This design was run with a modified .lib file in place of the original IHP SG13G2 PDK's. Gate delays, capacitances and power were changed (see the excerpt below), so these are not the results of the original IHP SG13G2. The PDK's .lef, .gds and wire RC files are unchanged.

$ cat config.mk
export PLATFORM = ihp-sg13g2
export DESIGN_NAME = aes_frame_tx_flat
export DESIGN_NICKNAME = d
export VERILOG_FILES = /design/src/rtl/aes_frame_tx_pkg.sv /design/src/rtl/aes_frame_tx_if.sv /design/src/rtl/aes_frame_tx_byte_serializer.sv /design/src/rtl/aes_frame_tx.sv /design/src/flat_wrapper.sv
export SDC_FILE = /design/constraint.sdc
export NUM_CORES = 1
export LEC_CHECK = 0
export BUFFER_PORTS_ARGS = -buffer_cell sg13g2_buf_2
export CORE_UTILIZATION = 41
export DETAILED_ROUTE_END_ITERATION = 10
export LIB_FILES = /design/modified/sg13g2_stdcell_typ_1p20V_25C.lib
export PLACE_DENSITY = 0.63
export SYNTH_ARGS = -nofsm -noshare
export SYNTH_HDL_FRONTEND = slang
export SYNTH_SLANG_ARGS = --single-unit
$ cat constraint.sdc
create_clock -name clk -period 1.55 [get_ports clk]
set_input_delay 0.0775 -clock clk [delete_from_list [all_inputs] [get_ports clk]]
set_output_delay 0.0775 -clock clk [all_outputs]
set_load 0.02 [all_outputs]
$ cat src/rtl/aes_frame_tx_pkg.sv
// Shared AES host-side definitions: key sizes, process select, frame length and
// the transmitter state encoding.
package aes_pkg;

    localparam int AES_KEY128_BYTES = 16;
    localparam int AES_KEY192_BYTES = 24;
    localparam int AES_KEY256_BYTES = 32;

    localparam logic PROC_DECRYPT = 1'b0;
    localparam logic PROC_ENCRYPT = 1'b1;

    typedef enum logic [3:0] {
        TX_IDLE,
        TX_START,
        TX_DATA,
        TX_KSIZE,
        TX_KEY,
        TX_PROC,
        TX_DONE,
        TX_GAP,
        TX_REJECT
    } tx_state_t;

    // Bytes for which 'we' is high: start + 16 data + ksize + K key + proc.
    function automatic logic [5:0] frame_bytes(input logic [5:0] kbytes);
        return 6'd19 + kbytes;
    endfunction

    function automatic logic key_size_legal(input logic [5:0] kbytes);
        return (kbytes == 6'(AES_KEY128_BYTES)) ||
               (kbytes == 6'(AES_KEY192_BYTES)) ||
               (kbytes == 6'(AES_KEY256_BYTES));
    endfunction

endpackage

$ cat src/rtl/aes_frame_tx_if.sv
// Job request handshake plus the byte-load pins towards the AES core.
interface aes_frame_tx_if;

    logic         req_valid;
    logic         req_ready;
    logic [127:0] req_data;
    logic [255:0] req_key;
    logic [5:0]   req_keybytes;
    logic         req_encrypt;
    logic         we;
    logic [7:0]   Indata;
    logic         done;
    logic         err;

    modport master (
        output req_valid, req_data, req_key, req_keybytes, req_encrypt,
        input  req_ready, we, Indata, done, err
    );

    modport slave (
        input  req_valid, req_data, req_key, req_keybytes, req_encrypt,
        output req_ready, we, Indata, done, err
    );

endinterface

$ cat src/rtl/aes_frame_tx_byte_serializer.sv
// Parallel-load shift register that presents its most significant byte and
// moves the next byte up on every shift.
module byte_serializer #(
    parameter int WIDTH = 384
) (
    input  logic             clk,
    input  logic             reset,
    input  logic             load,
    input  logic [WIDTH-1:0] load_data,
    input  logic             shift,
    output logic [7:0]       top_byte
);

    logic [WIDTH-1:0] shreg_q;

    always_ff @(posedge clk or negedge reset) begin
        if (!reset) begin
            shreg_q <= '0;
        end else if (load) begin
            shreg_q <= load_data;
        end else if (shift) begin
            shreg_q <= {shreg_q[WIDTH-9:0], 8'h00};
        end
    end

    assign top_byte = shreg_q[WIDTH-1 -: 8];

endmodule

$ cat src/rtl/aes_frame_tx.sv
// Accepts one AES job and streams it to the core as start, data, key-size,
// key and process bytes, with registered outputs throughout.
module aes_frame_tx #(
    parameter int GAP_CYCLES = 0
) (
    input  logic           clk,
    input  logic           reset,
    aes_frame_tx_if.slave  bus
);

    import aes_pkg::*;

    localparam logic [5:0] GAP_LAST = (GAP_CYCLES > 0) ? 6'(GAP_CYCLES - 1) : 6'd0;

    tx_state_t  state_q, state_d;
    logic [5:0] cnt_q, cnt_d;
    logic [5:0] kbytes_q, kbytes_d;
    logic       enc_q, enc_d;
    logic       we_q, we_d;
    logic [7:0] indata_q, indata_d;
    logic       done_q, done_d;
    logic       err_q, err_d;
    logic       ready_q, ready_d;

    logic       accept;
    logic       ser_shift;
    logic [7:0] ser_top;

    // ready_q is only ever high while state_q is IDLE, so it alone gates acceptance.
    assign accept    = bus.req_valid && ready_q;
    assign ser_shift = (state_d == TX_DATA) || (state_d == TX_KEY);

    byte_serializer #(.WIDTH(384)) u_ser (
        .clk       (clk),
        .reset     (reset),
        .load      (accept),
        .load_data ({bus.req_data, bus.req_key}),
        .shift     (ser_shift),
        .top_byte  (ser_top)
    );

    always_comb begin
        state_d  = state_q;
        cnt_d    = '0;
        kbytes_d = kbytes_q;
        enc_d    = enc_q;
        unique case (state_q)
            TX_IDLE: begin
                if (accept) begin
                    kbytes_d = bus.req_keybytes;
                    enc_d    = bus.req_encrypt;
                    state_d  = key_size_legal(bus.req_keybytes) ? TX_START : TX_REJECT;
                end
            end
            TX_START: state_d = TX_DATA;
            TX_DATA: begin
                if (cnt_q == 6'd15) state_d = TX_KSIZE;
                else                cnt_d   = cnt_q + 6'd1;
            end
            TX_KSIZE: state_d = TX_KEY;
            TX_KEY: begin
                if (cnt_q == kbytes_q - 6'd1) state_d = TX_PROC;
                else                          cnt_d   = cnt_q + 6'd1;
            end
            TX_PROC: state_d = TX_DONE;
            TX_DONE: state_d = (GAP_CYCLES > 0) ? TX_GAP : TX_IDLE;
            TX_GAP: begin
                if (cnt_q == GAP_LAST) state_d = TX_IDLE;
                else                   cnt_d   = cnt_q + 6'd1;
            end
            TX_REJECT: state_d = TX_IDLE;
            default:   state_d = TX_IDLE;
        endcase
    end

    // Outputs are decoded from the next state so each one is a plain register.
    always_comb begin
        we_d     = state_d inside {TX_START, TX_DATA, TX_KSIZE, TX_KEY, TX_PROC};
        done_d   = (state_d == TX_DONE);
        err_d    = (state_d == TX_REJECT);
        ready_d  = (state_d == TX_IDLE);
        indata_d = 8'h00;
        unique case (state_d)
            TX_DATA, TX_KEY: indata_d = ser_top;
            TX_KSIZE:        indata_d = {2'b00, kbytes_d};
            TX_PROC:         indata_d = {7'd0, enc_d};
            default:         indata_d = 8'h00;
        endcase
    end

    always_ff @(posedge clk or negedge reset) begin
        if (!reset) begin
            state_q  <= TX_IDLE;
            cnt_q    <= '0;
            kbytes_q <= '0;
            enc_q    <= 1'b0;
            we_q     <= 1'b0;
            indata_q <= 8'h00;
            done_q   <= 1'b0;
            err_q    <= 1'b0;
            ready_q  <= 1'b0;
        end else begin
            state_q  <= state_d;
            cnt_q    <= cnt_d;
            kbytes_q <= kbytes_d;
            enc_q    <= enc_d;
            we_q     <= we_d;
            indata_q <= indata_d;
            done_q   <= done_d;
            err_q    <= err_d;
            ready_q  <= ready_d;
        end
    end

    assign bus.req_ready = ready_q;
    assign bus.we        = we_q;
    assign bus.Indata    = indata_q;
    assign bus.done      = done_q;
    assign bus.err       = err_q;

endmodule

$ cat src/flat_wrapper.sv
// flat-port wrapper written by rule: the top's interface ports become plain ports
module aes_frame_tx_flat import aes_pkg::*;
#(
    parameter int GAP_CYCLES = 0
)
  (clk, reset, bus_req_valid, bus_req_data, bus_req_key, bus_req_keybytes, bus_req_encrypt, bus_req_ready, bus_we, bus_Indata, bus_done, bus_err);
  aes_frame_tx_if bus_i ();
  input  logic clk;
  input  logic reset;
  input wire logic [$bits(bus_i.req_valid)-1:0] bus_req_valid;
  input wire logic [$bits(bus_i.req_data)-1:0] bus_req_data;
  input wire logic [$bits(bus_i.req_key)-1:0] bus_req_key;
  input wire logic [$bits(bus_i.req_keybytes)-1:0] bus_req_keybytes;
  input wire logic [$bits(bus_i.req_encrypt)-1:0] bus_req_encrypt;
  output wire logic [$bits(bus_i.req_ready)-1:0] bus_req_ready;
  output wire logic [$bits(bus_i.we)-1:0] bus_we;
  output wire logic [$bits(bus_i.Indata)-1:0] bus_Indata;
  output wire logic [$bits(bus_i.done)-1:0] bus_done;
  output wire logic [$bits(bus_i.err)-1:0] bus_err;
  assign bus_i.req_valid = bus_req_valid;
  assign bus_i.req_data = bus_req_data;
  assign bus_i.req_key = bus_req_key;
  assign bus_i.req_keybytes = bus_req_keybytes;
  assign bus_i.req_encrypt = bus_req_encrypt;
  assign bus_req_ready = bus_i.req_ready;
  assign bus_we = bus_i.we;
  assign bus_Indata = bus_i.Indata;
  assign bus_done = bus_i.done;
  assign bus_err = bus_i.err;
  aes_frame_tx #(.GAP_CYCLES(GAP_CYCLES)) u_core (.clk(clk), .reset(reset), .bus(bus_i));
endmodule
$ cat ihp-sg13g2_excerpts/config.mk
# From ihp-sg13g2/config.mk (excerpt)
# A value set with ?= is a default, which the design's own settings replace.
export DONT_USE_CELLS += \
sg13g2_lgcp_1 \
sg13g2_sighold \
sg13g2_slgcp_1 \
sg13g2_dfrbp_2
export CORE_MARGIN ?= 17.5
export PLACE_DENSITY ?= 0.65
export MIN_ROUTING_LAYER    ?= Metal2
export MAX_ROUTING_LAYER    ?= Metal5
$ cat ihp-sg13g2_excerpts/tech.lef
# From ihp-sg13g2/lef/sg13g2_tech.lef (excerpt)
LAYER Metal2
  TYPE ROUTING ;
  DIRECTION VERTICAL ;
  PITCH 0.48 ;
  WIDTH 0.20 ;
END Metal2
LAYER Metal3
  TYPE ROUTING ;
  DIRECTION HORIZONTAL ;
  PITCH 0.42 ;
  WIDTH 0.20 ;
END Metal3
LAYER Metal4
  TYPE ROUTING ;
  DIRECTION VERTICAL ;
  PITCH 0.48 ;
  WIDTH 0.20 ;
END Metal4
LAYER Metal5
  TYPE ROUTING ;
  DIRECTION HORIZONTAL ;
  PITCH 0.42 ;
  WIDTH 0.20 ;
END Metal5
# From ihp-sg13g2/lef/sg13g2_stdcell.lef (excerpt)
SITE CoreSite
  CLASS CORE ;
  SIZE 0.48 BY 3.78 ;
END CoreSite
$ cat ihp-sg13g2_excerpts/setRC.tcl
# From ihp-sg13g2/setRC.tcl (excerpt)
# Resistance in kohm and capacitance in pF, per um of wire. Final timing uses extracted values instead.
set_layer_rc -layer Metal2 -resistance 2.53519E-03 -capacitance 1.69121E-04
set_layer_rc -layer Metal3 -resistance 1.54329E-03 -capacitance 1.82832E-04
set_layer_rc -layer Metal4 -resistance 6.31424E-04 -capacitance 1.66454E-04
set_layer_rc -layer Metal5 -resistance 6.84051E-04 -capacitance 8.57431E-05
set_wire_rc -signal -resistance 2.07259E-03 -capacitance 1.73072E-04
set_wire_rc -clock -resistance 2.48603E-03 -capacitance 1.44812E-04
$ cat ihp-sg13g2_excerpts/modified/cells.lib
/* modified .lib (not the original values) */
/* Excerpt of the modified library that the flow read. Cells: for some kinds of gate, the type with
   the most total area after synthesis of run 1. It also covers part of the worst setup path after
   synthesis of run 1. Some of that path's arcs have their delay table, with only the index points
   near the path's slews and loads. Where several tables fit an arc's edges, the slowest sets its
   delay; tables that set no delay on this path are left out. The other tables are samples, cut to
   their first index points. Everything else is left out. */
/* /design/modified/sg13g2_stdcell_typ_1p20V_25C.lib (modified) */
library (sg13g2_stdcell_typ_1p20V_25C) {
  delay_model : table_lookup;
  capacitive_load_unit (1,pf);
  leakage_power_unit : "1pW";
  time_unit : "1ns";
  voltage_unit : "1V";
  nom_voltage : 1.2;
  power_lut_template (POWER_7x7ds1) {
    variable_1 : input_transition_time;
    variable_2 : total_output_net_capacitance;
  }
  lu_table_template (TIMING_DELAY_7x7ds1) {
    variable_1 : input_net_transition;
    variable_2 : total_output_net_capacitance;
  }
  power_lut_template (passive_POWER_7x1ds1) {
    variable_1 : input_transition_time;
  }
  cell (sg13g2_a221oi_1) {
    area : 14.5152;
    cell_leakage_power : 124.706;
    pin (Y) {
      direction : "output";
      function : "!((A1*A2)+(B1*B2)+C1)";
      timing () {
        related_pin : "A1";
        timing_sense : negative_unate;
        timing_type : combinational;
        when : "(A2 * B1 * !B2 * !C1)";
        cell_rise (TIMING_DELAY_7x7ds1) {
          index_1 ("0.0186, 0.0966");
          index_2 ("0.001, 0.0234, 0.039");
          values ( \
            "0.0832962, 0.239733, 0.347038", \
            "0.105407, 0.263484, 0.371056" \
          );
        }
      }
    }
    pin (A1) {
      direction : "input";
      capacitance : 0.00264023;
    }
    pin (A2) {
      direction : "input";
      capacitance : 0.0026722;
    }
    pin (B1) {
      direction : "input";
      capacitance : 0.00260283;
    }
    pin (B2) {
      direction : "input";
      capacitance : 0.00268833;
    }
    pin (C1) {
      direction : "input";
      capacitance : 0.00254175;
    }
  }
  cell (sg13g2_and2_1) {
    area : 9.072;
    cell_leakage_power : 148.619;
    pin (X) {
      direction : "output";
      function : "(A*B)";
      timing () {
        related_pin : "A";
        timing_sense : positive_unate;
        timing_type : combinational;
        cell_rise (TIMING_DELAY_7x7ds1) {
          index_1 ("0.0186, 0.0966");
          index_2 ("0.001, 0.0234");
          values ( \
            "0.0570158, 0.116171", \
            "0.084699, 0.144691" \
          );
        }
      }
    }
    pin (A) {
      direction : "input";
      capacitance : 0.0032799;
    }
    pin (B) {
      direction : "input";
      capacitance : 0.00327159;
    }
  }
  cell (sg13g2_buf_1) {
    area : 7.2576;
    cell_leakage_power : 91.5631;
    pin (X) {
      direction : "output";
      function : "A";
    }
    pin (A) {
      direction : "input";
      capacitance : 0.00224076;
    }
  }
  cell (sg13g2_buf_16) {
    area : 45.36;
    pin (X) {
      direction : "output";
      function : "A";
      timing () {
        related_pin : "A";
        timing_sense : positive_unate;
        timing_type : combinational;
        cell_rise (TIMING_DELAY_7x7ds1) {
          index_1 ("0.0186, 0.0966");
          index_2 ("0.001, 0.3744");
          values ( \
            "0.0766784, 0.178021", \
            "0.128246, 0.231223" \
          );
        }
      }
    }
    pin (A) {
      direction : "input";
      capacitance : 0.0168794;
    }
  }
  cell (sg13g2_dfrbpq_1) {
    area : 48.9888;
    cell_leakage_power : 459.464;
    pin (Q) {
      direction : "output";
      function : "IQ";
      timing () {
        related_pin : "CLK";
        timing_sense : non_unate;
        timing_type : rising_edge;
        cell_fall (TIMING_DELAY_7x7ds1) {
          index_1 ("0.0186, 0.0966");
          index_2 ("0.001, 0.0234, 0.039");
          values ( \
            "0.163542, 0.221665, 0.258355", \
            "0.203408, 0.261664, 0.298499" \
          );
        }
      }
    }
    pin (CLK) {
      direction : "input";
      capacitance : 0.00312974;
      internal_power () {
        rise_power (passive_POWER_7x1ds1) {
          index_1 ("0.0186, 0.0966");
          values ( \
            "0.0106049, 0.0102341" \
          );
        }
      }
    }
    pin (D) {
      direction : "input";
      capacitance : 0.00160417;
    }
    pin (RESET_B) {
      direction : "input";
      capacitance : 0.00574793;
    }
    ff (IQ,IQN) {
      clear : "RESET_B'";
      clocked_on : "CLK";
      next_state : "D";
    }
  }
  cell (sg13g2_inv_1) {
    area : 5.4432;
    cell_leakage_power : 39.062;
    pin (Y) {
      direction : "output";
      function : "!(A)";
      timing () {
        related_pin : "A";
        timing_sense : negative_unate;
        timing_type : combinational;
        cell_rise (TIMING_DELAY_7x7ds1) {
          index_1 ("0.0186, 0.0966, 0.174");
          index_2 ("0.001, 0.0234, 0.039");
          values ( \
            "0.0150122, 0.0619747, 0.09354", \
            "0.0290784, 0.0929867, 0.12581", \
            "0.0361053, 0.117552, 0.154203" \
          );
        }
      }
    }
    pin (A) {
      direction : "input";
      capacitance : 0.00289612;
    }
  }
  cell (sg13g2_mux2_1) {
    area : 18.144;
    cell_leakage_power : 241.412;
    pin (X) {
      direction : "output";
      function : "(!S*A0)+(S*A1)";
      timing () {
        related_pin : "S";
        timing_sense : negative_unate;
        timing_type : combinational;
        when : "(A0 * !A1)";
        cell_fall (TIMING_DELAY_7x7ds1) {
          index_1 ("0.0186, 0.0966");
          index_2 ("0.001, 0.0234, 0.039");
          values ( \
            "0.191278, 0.282464, 0.332319", \
            "0.237349, 0.328436, 0.378459" \
          );
        }
      }
      internal_power () {
        related_pin : "S";
        rise_power (POWER_7x7ds1) {
          index_1 ("0.0186, 0.0966");
          index_2 ("0.001, 0.0234, 0.039");
          values ( \
            "0.0058999, 0.00614729, 0.00616517", \
            "0.00584053, 0.00607537, 0.00611333" \
          );
        }
      }
    }
    pin (A0) {
      direction : "input";
      capacitance : 0.00250249;
    }
    pin (A1) {
      direction : "input";
      capacitance : 0.00259615;
    }
    pin (S) {
      direction : "input";
      capacitance : 0.00454528;
    }
  }
  cell (sg13g2_nand2_1) {
    area : 7.2576;
    cell_leakage_power : 44.6851;
    pin (Y) {
      direction : "output";
      function : "!(A*B)";
      timing () {
        related_pin : "A";
        timing_sense : negative_unate;
        timing_type : combinational;
        cell_rise (TIMING_DELAY_7x7ds1) {
          index_1 ("0.0186, 0.0966, 0.174");
          index_2 ("0.001, 0.0234");
          values ( \
            "0.0204462, 0.0781743", \
            "0.039335, 0.116562", \
            "0.0487614, 0.146977" \
          );
        }
      }
      internal_power () {
        related_pin : "B";
        rise_power (POWER_7x7ds1) {
          index_1 ("0.0186, 0.0966");
          index_2 ("0.001, 0.0234, 0.039");
          values ( \
            "0.00170715, 0.00183627, 0.00181467", \
            "0.00157364, 0.00171714, 0.00172169" \
          );
        }
      }
    }
    pin (A) {
      direction : "input";
      capacitance : 0.00343426;
    }
    pin (B) {
      direction : "input";
      capacitance : 0.00354396;
    }
  }
  cell (sg13g2_nor2_1) {
    area : 7.2576;
    cell_leakage_power : 88.7281;
    pin (Y) {
      direction : "output";
      function : "!(A+B)";
    }
    pin (A) {
      direction : "input";
      capacitance : 0.00389207;
    }
    pin (B) {
      direction : "input";
      capacitance : 0.0037364;
    }
  }
  cell (sg13g2_nor4_2) {
    area : 21.7728;
    pin (Y) {
      direction : "output";
      function : "!(A+B+C+D)";
      timing () {
        related_pin : "A";
        timing_sense : negative_unate;
        timing_type : combinational;
        cell_rise (TIMING_DELAY_7x7ds1) {
          index_1 ("0.0186, 0.0966, 0.174");
          index_2 ("0.001, 0.0468, 0.078");
          values ( \
            "0.136781, 0.47492, 0.701708", \
            "0.168092, 0.506908, 0.734509", \
            "0.188576, 0.530934, 0.758794" \
          );
        }
      }
    }
    pin (A) {
      direction : "input";
      capacitance : 0.00737137;
    }
    pin (B) {
      direction : "input";
      capacitance : 0.00731796;
    }
    pin (C) {
      direction : "input";
      capacitance : 0.00726024;
    }
    pin (D) {
      direction : "input";
      capacitance : 0.00708348;
    }
  }
  cell (sg13g2_o21ai_1) {
    area : 9.072;
    cell_leakage_power : 68.3856;
    pin (Y) {
      direction : "output";
      function : "!((A1+A2)*B1)";
      timing () {
        related_pin : "A1";
        timing_sense : negative_unate;
        timing_type : combinational;
        cell_rise (TIMING_DELAY_7x7ds1) {
          index_1 ("0.0186, 0.0966, 0.174");
          index_2 ("0.001, 0.0234, 0.039");
          values ( \
            "0.0534732, 0.178902, 0.264787", \
            "0.0762786, 0.204826, 0.290938", \
            "0.0911072, 0.227012, 0.313439" \
          );
        }
      }
    }
    pin (A1) {
      direction : "input";
      capacitance : 0.00320297;
    }
    pin (A2) {
      direction : "input";
      capacitance : 0.00317357;
    }
    pin (B1) {
      direction : "input";
      capacitance : 0.00304915;
    }
  }
  cell (sg13g2_or3_2) {
    area : 14.5152;
    pin (X) {
      direction : "output";
      function : "(A+B+C)";
      timing () {
        related_pin : "A";
        timing_sense : positive_unate;
        timing_type : combinational;
        cell_rise (TIMING_DELAY_7x7ds1) {
          index_1 ("0.0186, 0.0966, 0.174");
          index_2 ("0.001, 0.0468");
          values ( \
            "0.0551068, 0.109613", \
            "0.0875013, 0.142531", \
            "0.110711, 0.167241" \
          );
        }
      }
    }
    pin (A) {
      direction : "input";
      capacitance : 0.00250812;
    }
    pin (B) {
      direction : "input";
      capacitance : 0.00244589;
    }
    pin (C) {
      direction : "input";
      capacitance : 0.00232481;
    }
  }
  cell (sg13g2_or4_1) {
    area : 14.5152;
    cell_leakage_power : 114.18;
    pin (X) {
      direction : "output";
      function : "(A+B+C+D)";
    }
    pin (A) {
      direction : "input";
      capacitance : 0.00251021;
    }
    pin (B) {
      direction : "input";
      capacitance : 0.00242224;
    }
    pin (C) {
      direction : "input";
      capacitance : 0.00239046;
    }
    pin (D) {
      direction : "input";
      capacitance : 0.00231082;
    }
  }
  cell (sg13g2_xnor2_1) {
    area : 14.5152;
    cell_leakage_power : 163.604;
    pin (Y) {
      direction : "output";
      function : "!(A^B)";
      timing () {
        related_pin : "A";
        timing_sense : non_unate;
        timing_type : combinational;
        cell_rise (TIMING_DELAY_7x7ds1) {
          index_1 ("0.0186, 0.0966");
          index_2 ("0.001, 0.0234");
          values ( \
            "0.041885, 0.14354", \
            "0.0630921, 0.168309" \
          );
        }
      }
    }
    pin (A) {
      direction : "input";
      capacitance : 0.00567801;
    }
    pin (B) {
      direction : "input";
      capacitance : 0.00513919;
    }
  }
}
Results with the modified .lib:
# Yosys cells after proc, flatten, opt, wreduce, memory -nomap -nowiden
# Index checks and enable logic that the tools add are counted.
totals:
  register_bits: 413
  inputBits: 394
  output_inout_bits: 12
  wordCells: 57
op_classes:
  add_sub_neg: 2
  eq_ne: 18
  reduce_logical: 10
  mux: 17
ops:
  columns: ["cell", "n"]
  rows:
  - ["two-way mux 384 bit", 2]
  - ["two-way mux 6 bit", 5]
  - ["one-hot mux 4 bit (7 select lines)", 1]
  - ["equality test 4 x 3 -> 1 bit (second input constant)", 6]
  - ["one-hot mux 8 bit (3 select lines)", 1]
  - ["two-way mux 4 bit", 5]
  - ["one-hot mux 6 bit (3 select lines)", 1]
  - ["equality test 4 x 2 -> 1 bit (second input constant)", 4]
  - ["equality test 6 x 5 -> 1 bit (second input constant)", 2]
  - ["equality test 4 x 1 -> 1 bit (second input constant)", 2]
  - ["zero test 4 bit", 2]
  - ["adder 6 x 1 -> 6 bit (second input constant)", 1]
  - ["equality test 6 x 4 -> 1 bit (second input constant)", 1]
  - ["equality test 6 bit", 1]
  - ["equality test 6 bit (second input constant)", 1]
  - ["zero test 6 bit", 1]
  - ["subtractor 6 x 1 -> 6 bit (second input constant)", 1]
  - ["nonzero test 5 bit", 1]
  - ["equality test 4 bit (second input constant)", 1]
  - ["logical OR 1 bit", 3]
  - ["two-way mux 1 bit", 2]
  - ["nonzero test 2 bit", 1]
  - ["OR reduction 2 bit", 1]
  - ["logical AND 1 bit", 1]

# Logic depth before layout (Yosys ltp)
# Gate-level depths: netlist of run 1.
logic_depth:
  word_depth: 10
  ltp_mapped: 11
  ltp_nobuf: 6

# Hierarchy
# Synthesis of run 1 repeated with hierarchy kept, for this count alone.
unflattened:
  cells_unflattened: 1415
  area_unflattened_um2: 38127.7
modules_own_cells:
  columns: ["module", "area_each_um2", "n_inst", "seq_area_each_um2", "cells_per_inst"]
  rows:
  - ["byte_serializer", 35415.3, 1, 18811.7, 1257]
  - ["aes_frame_tx", 2712.4, 1, 1371.7, 158]

# Worst setup path after synthesis of run 1
# OpenSTA, ideal clock, no wires.
synth_timing:
  path_type: "reg-to-reg"
  start: "register u_core.kbytes_q[0]"
  end: "register u_core.u_ser.shreg_q[100]"
  setup_time_ns: 0.131
  stages_incl_launch_ff: 12
  path_buffers: 5
  path_slack_ns: -0.158
  arrival_time_ns: 1.576
  required_time_ns: 1.419
  period_less_slack_ns: 1.708
  path_cell_list: "dfrbpq_1 buf_8 nor4_2 nor2_1 a221oi_1 buf_4 or3_2 buf_16 buf_16 buf_16 mux2_1 a22oi_1"
synth_via:
  elab_chain_len: 7
  word_cells_on_any_way: 8
  cone_classes: "add/sub: 1; eq/ne: 3; mux: 2; reduce/logical: 2"
synth_rtl:
  columns: ["item", "line", "text"]
  rows:
  - ["start: declaration", "aes_frame_tx.sv:17", "logic [5:0] kbytes_q, kbytes_d;"]
  - ["start signal: assignment", "aes_frame_tx.sv:105", "kbytes_q <= kbytes_d;"]
  - ["subtractor 6 x 1 -> 6 bit *", "aes_frame_tx.sv:62", "if (cnt_q == kbytes_q - 6'd1) state_d = TX_PROC;"]
  - ["equality test 6 bit *", "aes_frame_tx.sv:62", null]
  - ["two-way mux 4 bit *", "aes_frame_tx.sv:62", null]
  - ["one-hot mux 4 bit (7 select lines) *", "aes_frame_tx.sv:47", "unique case (state_q)"]
  - ["equality test 4 x 2 -> 1 bit or equality test 4 x 3 -> 1 bit (tied branches)", "aes_frame_tx.sv:31", "assign ser_shift = (state_d == TX_DATA) || (state_d == TX_KEY);"]
  - ["logical OR 1 bit *", "aes_frame_tx.sv:31", null]
  - ["nonzero test 2 bit (no source line) *", null, null]
  - ["end signal: assignment", "aes_frame_tx_byte_serializer.sv:20", "shreg_q <= load_data;"]
  - ["end signal: assignment", "aes_frame_tx_byte_serializer.sv:22", "shreg_q <= {shreg_q[WIDTH-9:0], 8'h00};"]
  - ["end: declaration", "aes_frame_tx_byte_serializer.sv:14", "logic [WIDTH-1:0] shreg_q;"]
# Mark *: on every way between the ends. The rest lies on a longest branch, timed or not.
# A chain may end at the register's enable or synchronous reset.

# Worst setup path after layout of run 1
layout_timing:
  start: "register u_core.kbytes_q[2]"
  end: "register u_core.u_ser.shreg_q[33]"
# The elaborated chain is that of the path after synthesis.

# Cells and area after synthesis of run 1, for the excerpt's cell types
synth_cell_usage:
  columns: ["cell", "n", "total_area_um2"]
  rows:
  - ["dfrbpq_1", 412, 20183.4]
  - ["mux2_1", 383, 6949.2]
  - ["nand2_1", 776, 5631.9]
  - ["a221oi_1", 382, 5544.8]
  - ["buf_1", 601, 4361.8]
  - ["inv_1", 383, 2084.7]
  - ["buf_16", 45, 2041.2]
  - ["xnor2_1", 10, 145.2]
  - ["o21ai_1", 14, 127.0]
  - ["and2_1", 12, 108.9]
  - ["nor2_1", 15, 108.9]
  - ["nor4_2", 4, 87.1]
  - ["or4_1", 2, 29.0]
  - ["or3_2", 1, 14.5]
  - ["other types (23)", 887, 10603.7]
  - ["all cells", 3927, 58021.2]

# Worst setup path after synthesis of run 1, arc by arc
# OpenSTA, ideal clock, no wires.
synth_path_start:
  path_type: "reg-to-reg"
  launch_clock_arrival_ns: 0.0000
synth_path_arcs:
  columns: ["cell", "pins", "edge_in_out", "input_transition_ns", "fanout", "load_cap_pF", "arc_delay_ns"]
  rows:
  - ["dfrbpq_1", "CLK -> Q", "rise -> fall", 0.0000, 1, 0.0083, 0.1731]
  - ["buf_8", "A -> X", "fall -> fall", 0.0377, 7, 0.0273, 0.1115]
  - ["nor4_2", "A -> Y", "fall -> rise", 0.0361, 2, 0.0090, 0.2028]
  - ["nor2_1", "B -> Y", "rise -> fall", 0.1710, 1, 0.0027, 0.0756]
  - ["a221oi_1", "A1 -> Y", "fall -> rise", 0.0529, 1, 0.0038, 0.1128]
  - ["buf_4", "A -> X", "rise -> rise", 0.0914, 4, 0.0161, 0.1675]
  - ["or3_2", "A -> X", "rise -> rise", 0.0497, 1, 0.0172, 0.0873]
  - ["buf_16", "A -> X", "rise -> rise", 0.0382, 8, 0.1117, 0.1198]
  - ["buf_16", "A -> X", "rise -> rise", 0.0577, 8, 0.1373, 0.1398]
  - ["buf_16", "A -> X", "rise -> rise", 0.0671, 10, 0.0459, 0.1210]
  - ["mux2_1", "S -> X", "rise -> fall", 0.0376, 1, 0.0026, 0.2090]
  - ["a22oi_1", "B1 -> Y", "fall -> rise", 0.0478, 1, 0.0016, 0.0562]
synth_capture:
  arrival_time_ns: 1.5764
  required_time_ns: 1.4186
  path_slack_ns: -0.1578

Results with the modified .lib:
==> reports/metrics.cfg, run 1 <==
[logic_synthesis]
synth.distinct_cells = 37
synth_nets = 4321
syn_area_per_cell_um2 = 14.8
ys_ff_latch = 412
synth_seq_area_share_pct = 34.8
synth-simple-area-share_pct = 11.0
synthCells = 3927
synth_xor_area_share_pct = 0.275
synthMuxAreaShare_pct = 12.0
synth_compound_area_share_pct = 25.2
synth_comb_area_leader = compound AO/OA/AOI/OAI gates
synth_area_um2 = 58000
ys_warn_count = 1

[grt]
grt_antenna_before_repair = 5
grt_overflow = 0
grt_use_metal2_pct = 29.6
grt.metal4_usage_pct = 0.519
grt_util_all_layers_pct = 11.9
busiest_layer = Metal2
grt_use_metal3_pct = 18.4
grt_max_degree = 9
grt_pass1_vias = 32500
grt_pass1_wl_um = 241000

[finish]
area_growth_pct = 31.9
multi_input_area_um2 = 28200
nNetsFinal = 5289
post-route-util_pct = 54.4
antenna_cells = 0
drive_above_1_share_pct = 20.8
fillers = 7427
seqCellArea_um2 = 20200

[routing]
routed_wl_um = 161000
route.detailed.drc = 0
viasPerCell = 6.67
vias = 32700
antenna_left = 0
first_pass_iters = 7
first_iter_violations = 2490
wl_per_cell_um = 32.8

[die]
io_pins = 406
start_util_pct = 41.3
die-width_um = 411
n_tap_cell = 0
die_y_um = 411
rows = 99
die_area_um2 = 169000
design.core.area_um2 = 141000

[sta]
fin_hold_ws_ns = 0.162
min_period_over_period_pct = 113
slew_viol_final = 0
tightest_slew_ns = 0.383
drv_fanout = 0
hold_violations = 0
clock-skew-final_ns = 0.0218
fin_crit_ns = 1.75
fmax_ghz = 0.573
slew_headroom_pct = 84.7
fin_ws_ns = -0.195
rsz0062_at_grt = yes
setup_violations = 388

[critical_path]
arrival_ns = 2.06
critical_path_class = flip-flop to flip-flop
crit_required_ns = 1.86
critical_path.max_fanout = 8
endpoint_kind = flip-flop
startpoint_type = flip-flop
reg2regPathDepth = 10

[power_and_ir_drop]
power.density_nw_per_um2 = 288
vdd_ir_drop_max_mv = 45.9
fin_total_pwr_mw = 22.1
p_leak_nw = 3600

[cts]
cts_tree = done
clk_latency_ns = 0.45
cts_root_buf = buf_16
htree_levels = 3
worst_setup_hold_path_clk_slew_ns = 0.04
clk_path_buf_depth = 3
numClockSinks = 412
cts_buffers = 61

[place]
dp_hpwl_um = 118000
port_buffers = 405
place_congestion = 0.558

[worst_hold_path]
hp-class = input port to async pin

[run_status]
status = finished with violations
violations = negative setup slack

[job]
maxCapViolCount = 0

-- area by class of cell --
class,count,share of cell area (%)
clock buffer,65,3.85
clock inverter,1,0.0142
inverter,385,2.75
multi-input combinational,2398,36.8
sequential,412,26.4
timing repair buffer,1637,30.2
-- cells by family after synthesis --
logic type | Yosys count
simple gates | 845
flops | 412
buf+inv | 1117
xor+xnor | 11
compound gates | 1159
mux | 383
-- power by group --
part / internal, mW / switching, mW
Sequential: 13.8 / 0.0126
Clock: 3.53 / 3.61
Combinational: 0.529 / 0.602
-- stage by stage --
| step | std cells | TNS [ns] | setup WS (ns) | instance area, um2 |
|---|---|---|---|---|
| final | 4898 | -43.28 | -0.195 | 76500 |
| after floorplan | 3927 | -51.14 | -0.154 | 58000 |
| after global placement | 4378 | -61.22 | -0.279 | 64200 |
| after CTS | 4887 | -39.93 | -0.191 | 76000 |
| after global routing | 4898 | -77.57 | -0.273 | 76500 |
| after detailed placement | 4397 | -104.38 | -0.615 | 64400 |
-- Yosys cell counts (all sizes together) --
library cell | number | area (um2)
o21ai | 14 | 127
and3 | 1 | 12.7
dfrbpq | 412 | 20200
nor2b | 3 | 27.2
nand3 | 2 | 18.1
nand2 | 778 | 5650
nand2b | 2 | 23.6
inv | 385 | 2100
or2 | 2 | 18.1
xor2 | 1 | 14.5
a21oi | 6 | 54.4
a221oi | 382 | 5540
buf | 732 | 7620
nand3b | 1 | 12.7
or3 | 3 | 39.9
xnor2 | 10 | 145
nor3 | 12 | 138
nor4 | 9 | 142
nand4 | 1 | 10.9
a21o | 381 | 4840
or4 | 2 | 29.0
and2 | 12 | 109
a22oi | 376 | 4080
nor2 | 17 | 131
mux2 | 383 | 6950
-- path summary, 6_finish.rpt --
path | start | endpoint | slack (ns)
min reg2reg | u_core.u_ser.shreg_q[383] | u_core.bus.Indata[7] | 0.31
min in group clk | bus_req_valid | u_core.enc_q | 0.26
min | reset | u_core.u_ser.shreg_q[161] | 0.16
max | u_core.kbytes_q[2] | u_core.u_ser.shreg_q[33] | -0.20
max reg2reg | u_core.kbytes_q[2] | u_core.u_ser.shreg_q[33] | -0.20
max in group asynchronous | reset | u_core.u_ser.shreg_q[251] | 0.83
-- flip-flops by register name, summed over array words and instances (netlist names) --
register / flops
u_core.bus.Indata: 8
u_core.bus.done: 1
u_core.bus.err: 1
u_core.bus.req_ready: 1
u_core.bus.we: 1
u_core.cnt_q: 6
u_core.enc_q: 1
u_core.kbytes_q: 6
u_core.state_q: 3
u_core.u_ser.shreg_q: 384
-- placed cells by master, fill, tap and decap left out, types with 3 or more instances in the layout --
cell type	count
xnor2_1	10
nor2b_1	3
buf_4	51
and2_1	11
a22oi_1	376
dfrbpq_2	11
buf_16	134
dlygate4sd3_1	392
nand2_1	776
nor3_2	5
buf_8	221
a221oi_1	382
buf_2	581
nor4_1	4
mux2_1	383
buf_1	323
o21ai_1	14
a21o_1	381
nor2_1	14
nor4_2	5
dfrbpq_1	401
a21oi_1	6
inv_1	383
nor2_2	3
nor3_1	7
-- routing by layer --
metal   share of wire (%)  routed length (um)  vias up
Metal2                 51               81900    15400
Metal4                5.4                8700       14
Metal5              0.065                 105        -
Metal3                 43               69800     1326
Metal1                  -                   -    15900
-- worst max-delay path, cell delays in order, from the launching register on --
cell      delay [ns]
dfrbpq_2        0.22
nor4_2          0.22
nor2_1          0.08
a221oi_1        0.13
or3_2           0.14
buf_2           0.15
buf_8           0.15
buf_8           0.12
buf_8           0.12
mux2_1          0.23
a22oi_1         0.06
-- repair_timing --
action / 4_1_cts / 5_1_grt
pin swaps: 34 / 27
setup endpoints to repair: 395 / 399
hold buffers: 392 / 0
setup buffers: 34 / 13
endpoints found under the hold margin: 392 / 0
gates resized for setup: 203 / 34
Note: power is estimated with default switching activity, not from simulation.
==> inputs of run 2 (changes only) <==
Settings changed: CORE_UTILIZATION 41 to 55, PLACE_DENSITY 0.63 to 0.81.
Results with the modified .lib:
==> run 2 against run 1 <==
Effect of this change: the run still ends with negative setup slack unresolved; worst setup slack got worse by 0.11 ns; sequential share of layout area up 0.32 points; critical path type unchanged; cell area down 1.2%; clock skew down 0.0073 ns; largest power group unchanged; register-to-register slack lost 0.11 ns; via count up 9.7%; largest cell class unchanged; highest routed layer unchanged; sequential cell count did not move.
==> reports/metrics.cfg, run 2 (synthesized netlist as in run 1, its figures left out) <==
[sta]
slew_headroom_pct = 73.9
fmax_ghz = 0.539
drv_fanout = 0
clock-skew-final_ns = 0.0145
tightest_slew_ns = 0.654
fin_crit_ns = 1.86
min_period_over_period_pct = 120
slew_viol_final = 0
setup_violations = 395
fin_ws_ns = -0.306
rsz0062_at_grt = yes
hold_violations = 0

[die]
io_pins = 406
rows = 85
start_util_pct = 55.7
n_tap_cell = 0
design.core.area_um2 = 104000
die_y_um = 360
die_area_um2 = 129000
die-width_um = 360

[finish]
top_register = u_core.u_ser.shreg_q
post-route-util_pct = 72.5
largest_register_ffs = 384
antenna_cells = 0
nNetsFinal = 5291
final_common_cell = nand2_1
area_growth_pct = 30.3
final_cell_mix = 776 x nand2_1, 559 x buf_2, 402 x dfrbpq_1
fillers = 3998
drive_above_1_share_pct = 19.5

[routing]
routed_wl_um = 179000
vias = 35800
first_pass_iters = 5
viasPerCell = 7.32
route.detailed.drc = 0
antenna_left = 0
first_iter_violations = 3979
wl_per_cell_um = 36.6

[cts]
cts_tree = done
clk_latency_ns = 0.44
cts_buffers = 61
clk_path_buf_depth = 3
htree_levels = 3
numClockSinks = 412
worst_setup_hold_path_clk_slew_ns = 0.04
cts_root_buf = buf_16

[power_and_ir_drop]
fin_total_pwr_mw = 22.1
pwr-share-seq_pct = 62.3
p_comb_share_pct = 5.3
clockPowerShare_pct = 32.4
p_sw_share_pct = 19.5
p_int_mw = 17.8
vdd_ir_drop_max_mv = 6.64
p_leak_nw = 2050
power.density_nw_per_um2 = 293
power_switching_mw = 4.32

[critical_path]
path_common_cell = buf_2
crit_buf_inv = 3
critPathSlowestCell = mux2_1
crit_family = simple AND/OR/NAND/NOR gates
critical_path.max_fanout = 8
max_stage_delay_ns = 0.25
crit_required_ns = 1.85
r2r_slack_ns = -0.31
arrival_ns = 2.15
critical_path_class = flip-flop to flip-flop
cp_cell_sequence = nor4_2 > nor2_1 > a221oi_1 > or3_2 > buf_2 > buf_16 > buf_2 > mux2_1 > a22oi_1
endpoint_kind = flip-flop
startpoint_type = flip-flop

[place]
place_congestion = 0.552
dpl_worst_slack_ns = -0.327
dp_hpwl_um = 111000
port_buffers = 405

[run_status]
violations = negative setup slack
status = finished with violations

[grt]
grt_pass1_wl_um = 260000
grt_pass1_vias = 33900
grt_antenna_before_repair = 2
grt_overflow = 0
grt_util_all_layers_pct = 17.1
grt_max_degree = 9

[worst_hold_path]
hp-class = input port to flip-flop

[job]
maxCapViolCount = 0

-- run 2: power by group through the flow --
stage / Sequential [mW] / Clock, mW / Combinational, mW
after floorplan: 13.9 / 0 / 0.0838
after CTS: 13.8 / 7.02 / 1.06
after global placement: 13.9 / 0 / 0.668
after global routing: 13.8 / 7.51 / 1.24
final: 13.8 / 7.18 / 1.17
after detailed placement: 13.9 / 0 / 0.676
-- run 2: repair_timing --
item                                   4_1_cts  5_1_grt
setup endpoints to repair                  396      402
setup buffers                               10       34
endpoints found under the hold margin      389        0
hold buffers                               389        0
pin swaps                                    6       33
gates resized for setup                     52       91
gates cloned                                 0        0
-- run 2: area by class of cell --
class	instances	area (um2)	share of cell area, %
Inverter	385	2100	2.78
Sequential cell	412	20200	26.7
Timing Repair Buffer	1639	22200	29.3
Clock inverter	1	10.9	0.0144
Clock buffer	65	2950	3.90
Multi-Input combinational cell	2398	28200	37.3
-- run 2: tightest hold or removal path, cell delays in order --
cell	delay, ns
buf_2	0.12
mux2_1	0.19
buf_1	0.11
-- run 2: final timing paths --
check                                           from  cells past startpoint                         to
min in group asynchronous                      reset                      3    u_core.u_ser.shreg_q[1]
hold / removal                   bus_req_keybytes[2]                      3         u_core.kbytes_q[2]
max in group asynchronous                      reset                      5  u_core.u_ser.shreg_q[350]
setup / recovery                  u_core.kbytes_q[2]                      9   u_core.u_ser.shreg_q[13]
setup reg to reg                  u_core.kbytes_q[2]                      9   u_core.u_ser.shreg_q[13]
hold reg to reg            u_core.u_ser.shreg_q[383]                      1       u_core.bus.Indata[7]
-- run 2: metrics by stage --
step | hold WS, ns | instances | TNS [ns] | area (um2)
final | 0.108 | 4900 | -66.79 | 75600
after global routing | 0.0440 | 4900 | -109.31 | 75600
after CTS | 0.0242 | 4869 | -56.38 | 74200
after detailed placement | 0.256 | 4404 | -91.70 | 64300
after global placement | 0.254 | 4394 | -54.11 | 64300
after floorplan | 0.165 | 3927 | -51.14 | 58000
-- run 2: routing by layer --
layer   global-route usage (%)  up-vias  wire (um)
Metal2                    41.6    16800      80400
Metal1                       -    15900          -
Metal4                    3.14       96      23300
Metal5                  0.0506        -        596
Metal3                    25.4     3101      74800
==> inputs of run 3 (changes only) <==
Settings changed: SETUP_SLACK_MARGIN from default to 0.4.
Results with the modified .lib:
==> run 3 against run 2 <==
Effect of this change: the run still ends with negative setup slack unresolved; cell area increased by 2.7%; global-route usage grew 1.3 points; sequential cell count is the same; clock-buffer cell count stayed put; clock skew increased by 0.0019 ns; critical path depth is 1 higher; cell count increased by 0.55%; maximum frequency down 10%; die area did not move; routed wire length rose by 13%; largest cell class unchanged; highest routed layer unchanged.
==> reports/metrics.cfg, run 3 (synthesized netlist as in run 1, its figures left out) <==
[run_status]
status = finished with violations
violations = negative setup slack

[place]
port_buffers = 405
dp_hpwl_um = 113000
place_congestion = 0.585

[cts]
clk_latency_ns = 0.44
clk_path_buf_depth = 3
cts_buffers = 61
cts_root_buf = buf_16
worst_setup_hold_path_clk_slew_ns = 0.04
htree_levels = 3
cts_tree = done
numClockSinks = 412

[critical_path]
cp-startpoint = u_core.kbytes_q[0]
crit_required_ns = 1.85
r2r_slack_ns = -0.52
crit_path_end = u_core.cnt_q[4]
r2r-end = u_core.cnt_q[4]
reg2regPathDepth = 10
critical_path.max_fanout = 6
critical_path_class = flip-flop to flip-flop
endpoint_kind = flip-flop
arrival_ns = 2.37
reg2reg_from = u_core.kbytes_q[0]
startpoint_type = flip-flop

[sta]
slew_headroom_pct = 81.2
drv_fanout = 0
finalSetupTns_ns = -134.46
fin_hold_ws_ns = 0.217
tightest_slew_ns = 0.471
clock-skew-final_ns = 0.0163
fin_ws_ns = -0.519
fmax_ghz = 0.483
min_period_over_period_pct = 134
fin_crit_ns = 2.07
setup_violations = 401
hold_violations = 0
slew_viol_final = 0
rsz0062_at_grt = yes

[worst_hold_path]
hp-class = input port to flip-flop

[grt]
grt_util_all_layers_pct = 18.4
grt_antenna_before_repair = 0
grt_overflow = 0
grt_pass1_vias = 35100
grt_pass1_wl_um = 277000
grt_max_degree = 9

[routing]
first_pass_iters = 6
vias = 38300
viasPerCell = 7.78
wl_per_cell_um = 41.0
routed_wl_um = 202000
antenna_left = 0
first_iter_violations = 5374
route.detailed.drc = 0

[power_and_ir_drop]
vdd_ir_drop_max_mv = 7.28
p_leak_nw = 2030
power.density_nw_per_um2 = 287

[finish]
nNetsFinal = 5318
final_common_cell = nand2_1
top_register = u_core.u_ser.shreg_q
antenna_cells = 0
largest_register_ffs = 384
area_growth_pct = 33.8
drive_above_1_share_pct = 20.3
final_cell_mix = 776 x nand2_1, 529 x buf_2, 400 x dfrbpq_1

[die]
die_area_um2 = 129000
die_y_um = 360
design.core.area_um2 = 104000
io_pins = 406
n_tap_cell = 0
die-width_um = 360
rows = 85
start_util_pct = 55.7

[job]
maxCapViolCount = 0

==> run 3: how the worst min path moves through the flow <==
stage | from | end | slack [ns] | cells after the start
floorplan | bus_req_key[0] | u_core.u_ser.shreg_q[0] | 0.16 | 2
global placement | bus_req_data[58] | u_core.u_ser.shreg_q[314] | 0.25 | 3
detailed placement | bus_req_data[69] | u_core.u_ser.shreg_q[325] | 0.26 | 3
CTS | bus_req_valid | u_core.u_ser.shreg_q[370] | 0.08 | 4
global route | bus_req_valid | u_core.u_ser.shreg_q[370] | 0.15 | 4
finish | bus_req_valid | u_core.u_ser.shreg_q[370] | 0.22 | 4
==> run 3: cell type report <==
type / instances / area, um2
sequential: 412 / 20200
clock inverter: 1 / 10.9
clock buffer: 65 / 2950
timing repair buffer: 1666 / 24100
multi-input combinational: 2398 / 28200
fill: 3618 / 26600
inverter: 385 / 2110
==> run 3: power breakdown <==
group	total, mW	switching, mW	internal (mW)
clock network	7.27	3.74	3.53
registers	13.8	0.0165	13.8
logic	1.23	0.701	0.526
total	22.3	4.46	17.8
==> run 3: layer usage <==
layer,wire [um],track usage [%]
Metal2,84200,44.9
Metal3,80600,26.4
Metal4,35800,4.35
Metal5,1320,0.250
==> run 3: stage by stage <==
step / instances / util, % / power, mW / instance area, um2 / setup WS (ns)
6_report: 4927 / 74.5 / 22.3 / 77600 / -0.519
5_1_grt: 4927 / 74.5 / 22.5 / 77600 / -0.540
4_1_cts: 4890 / 72.6 / 21.9 / 75700 / -0.311
3_5_place_dp: 4416 / 61.8 / 14.6 / 64500 / -0.404
3_3_place_gp: 4402 / 61.7 / 14.6 / 64400 / -0.283
2_1_floorplan: 3927 / - / 14.0 / 58100 / -0.154
==> run 3: what timing repair did <==
item / CTS / global route
hold buffers: 391 / 0
setup buffers: 17 / 37
pin swaps: 26 / 64
endpoints found under the setup margin: 411 / 411
resized for setup: 143 / 144
hold endpoints to repair: 393 / 0
==> run 3: critical path: stages (launching register included) <==
cell	delay, ns
dfrbpq_2	0.23
buf_2	0.16
nor3_1	0.23
xnor2_1	0.13
or3_2	0.25
buf_1	0.18
buf_8	0.13
buf_8	0.11
a221oi_1	0.22
buf_1	0.21
nor4_2	0.08
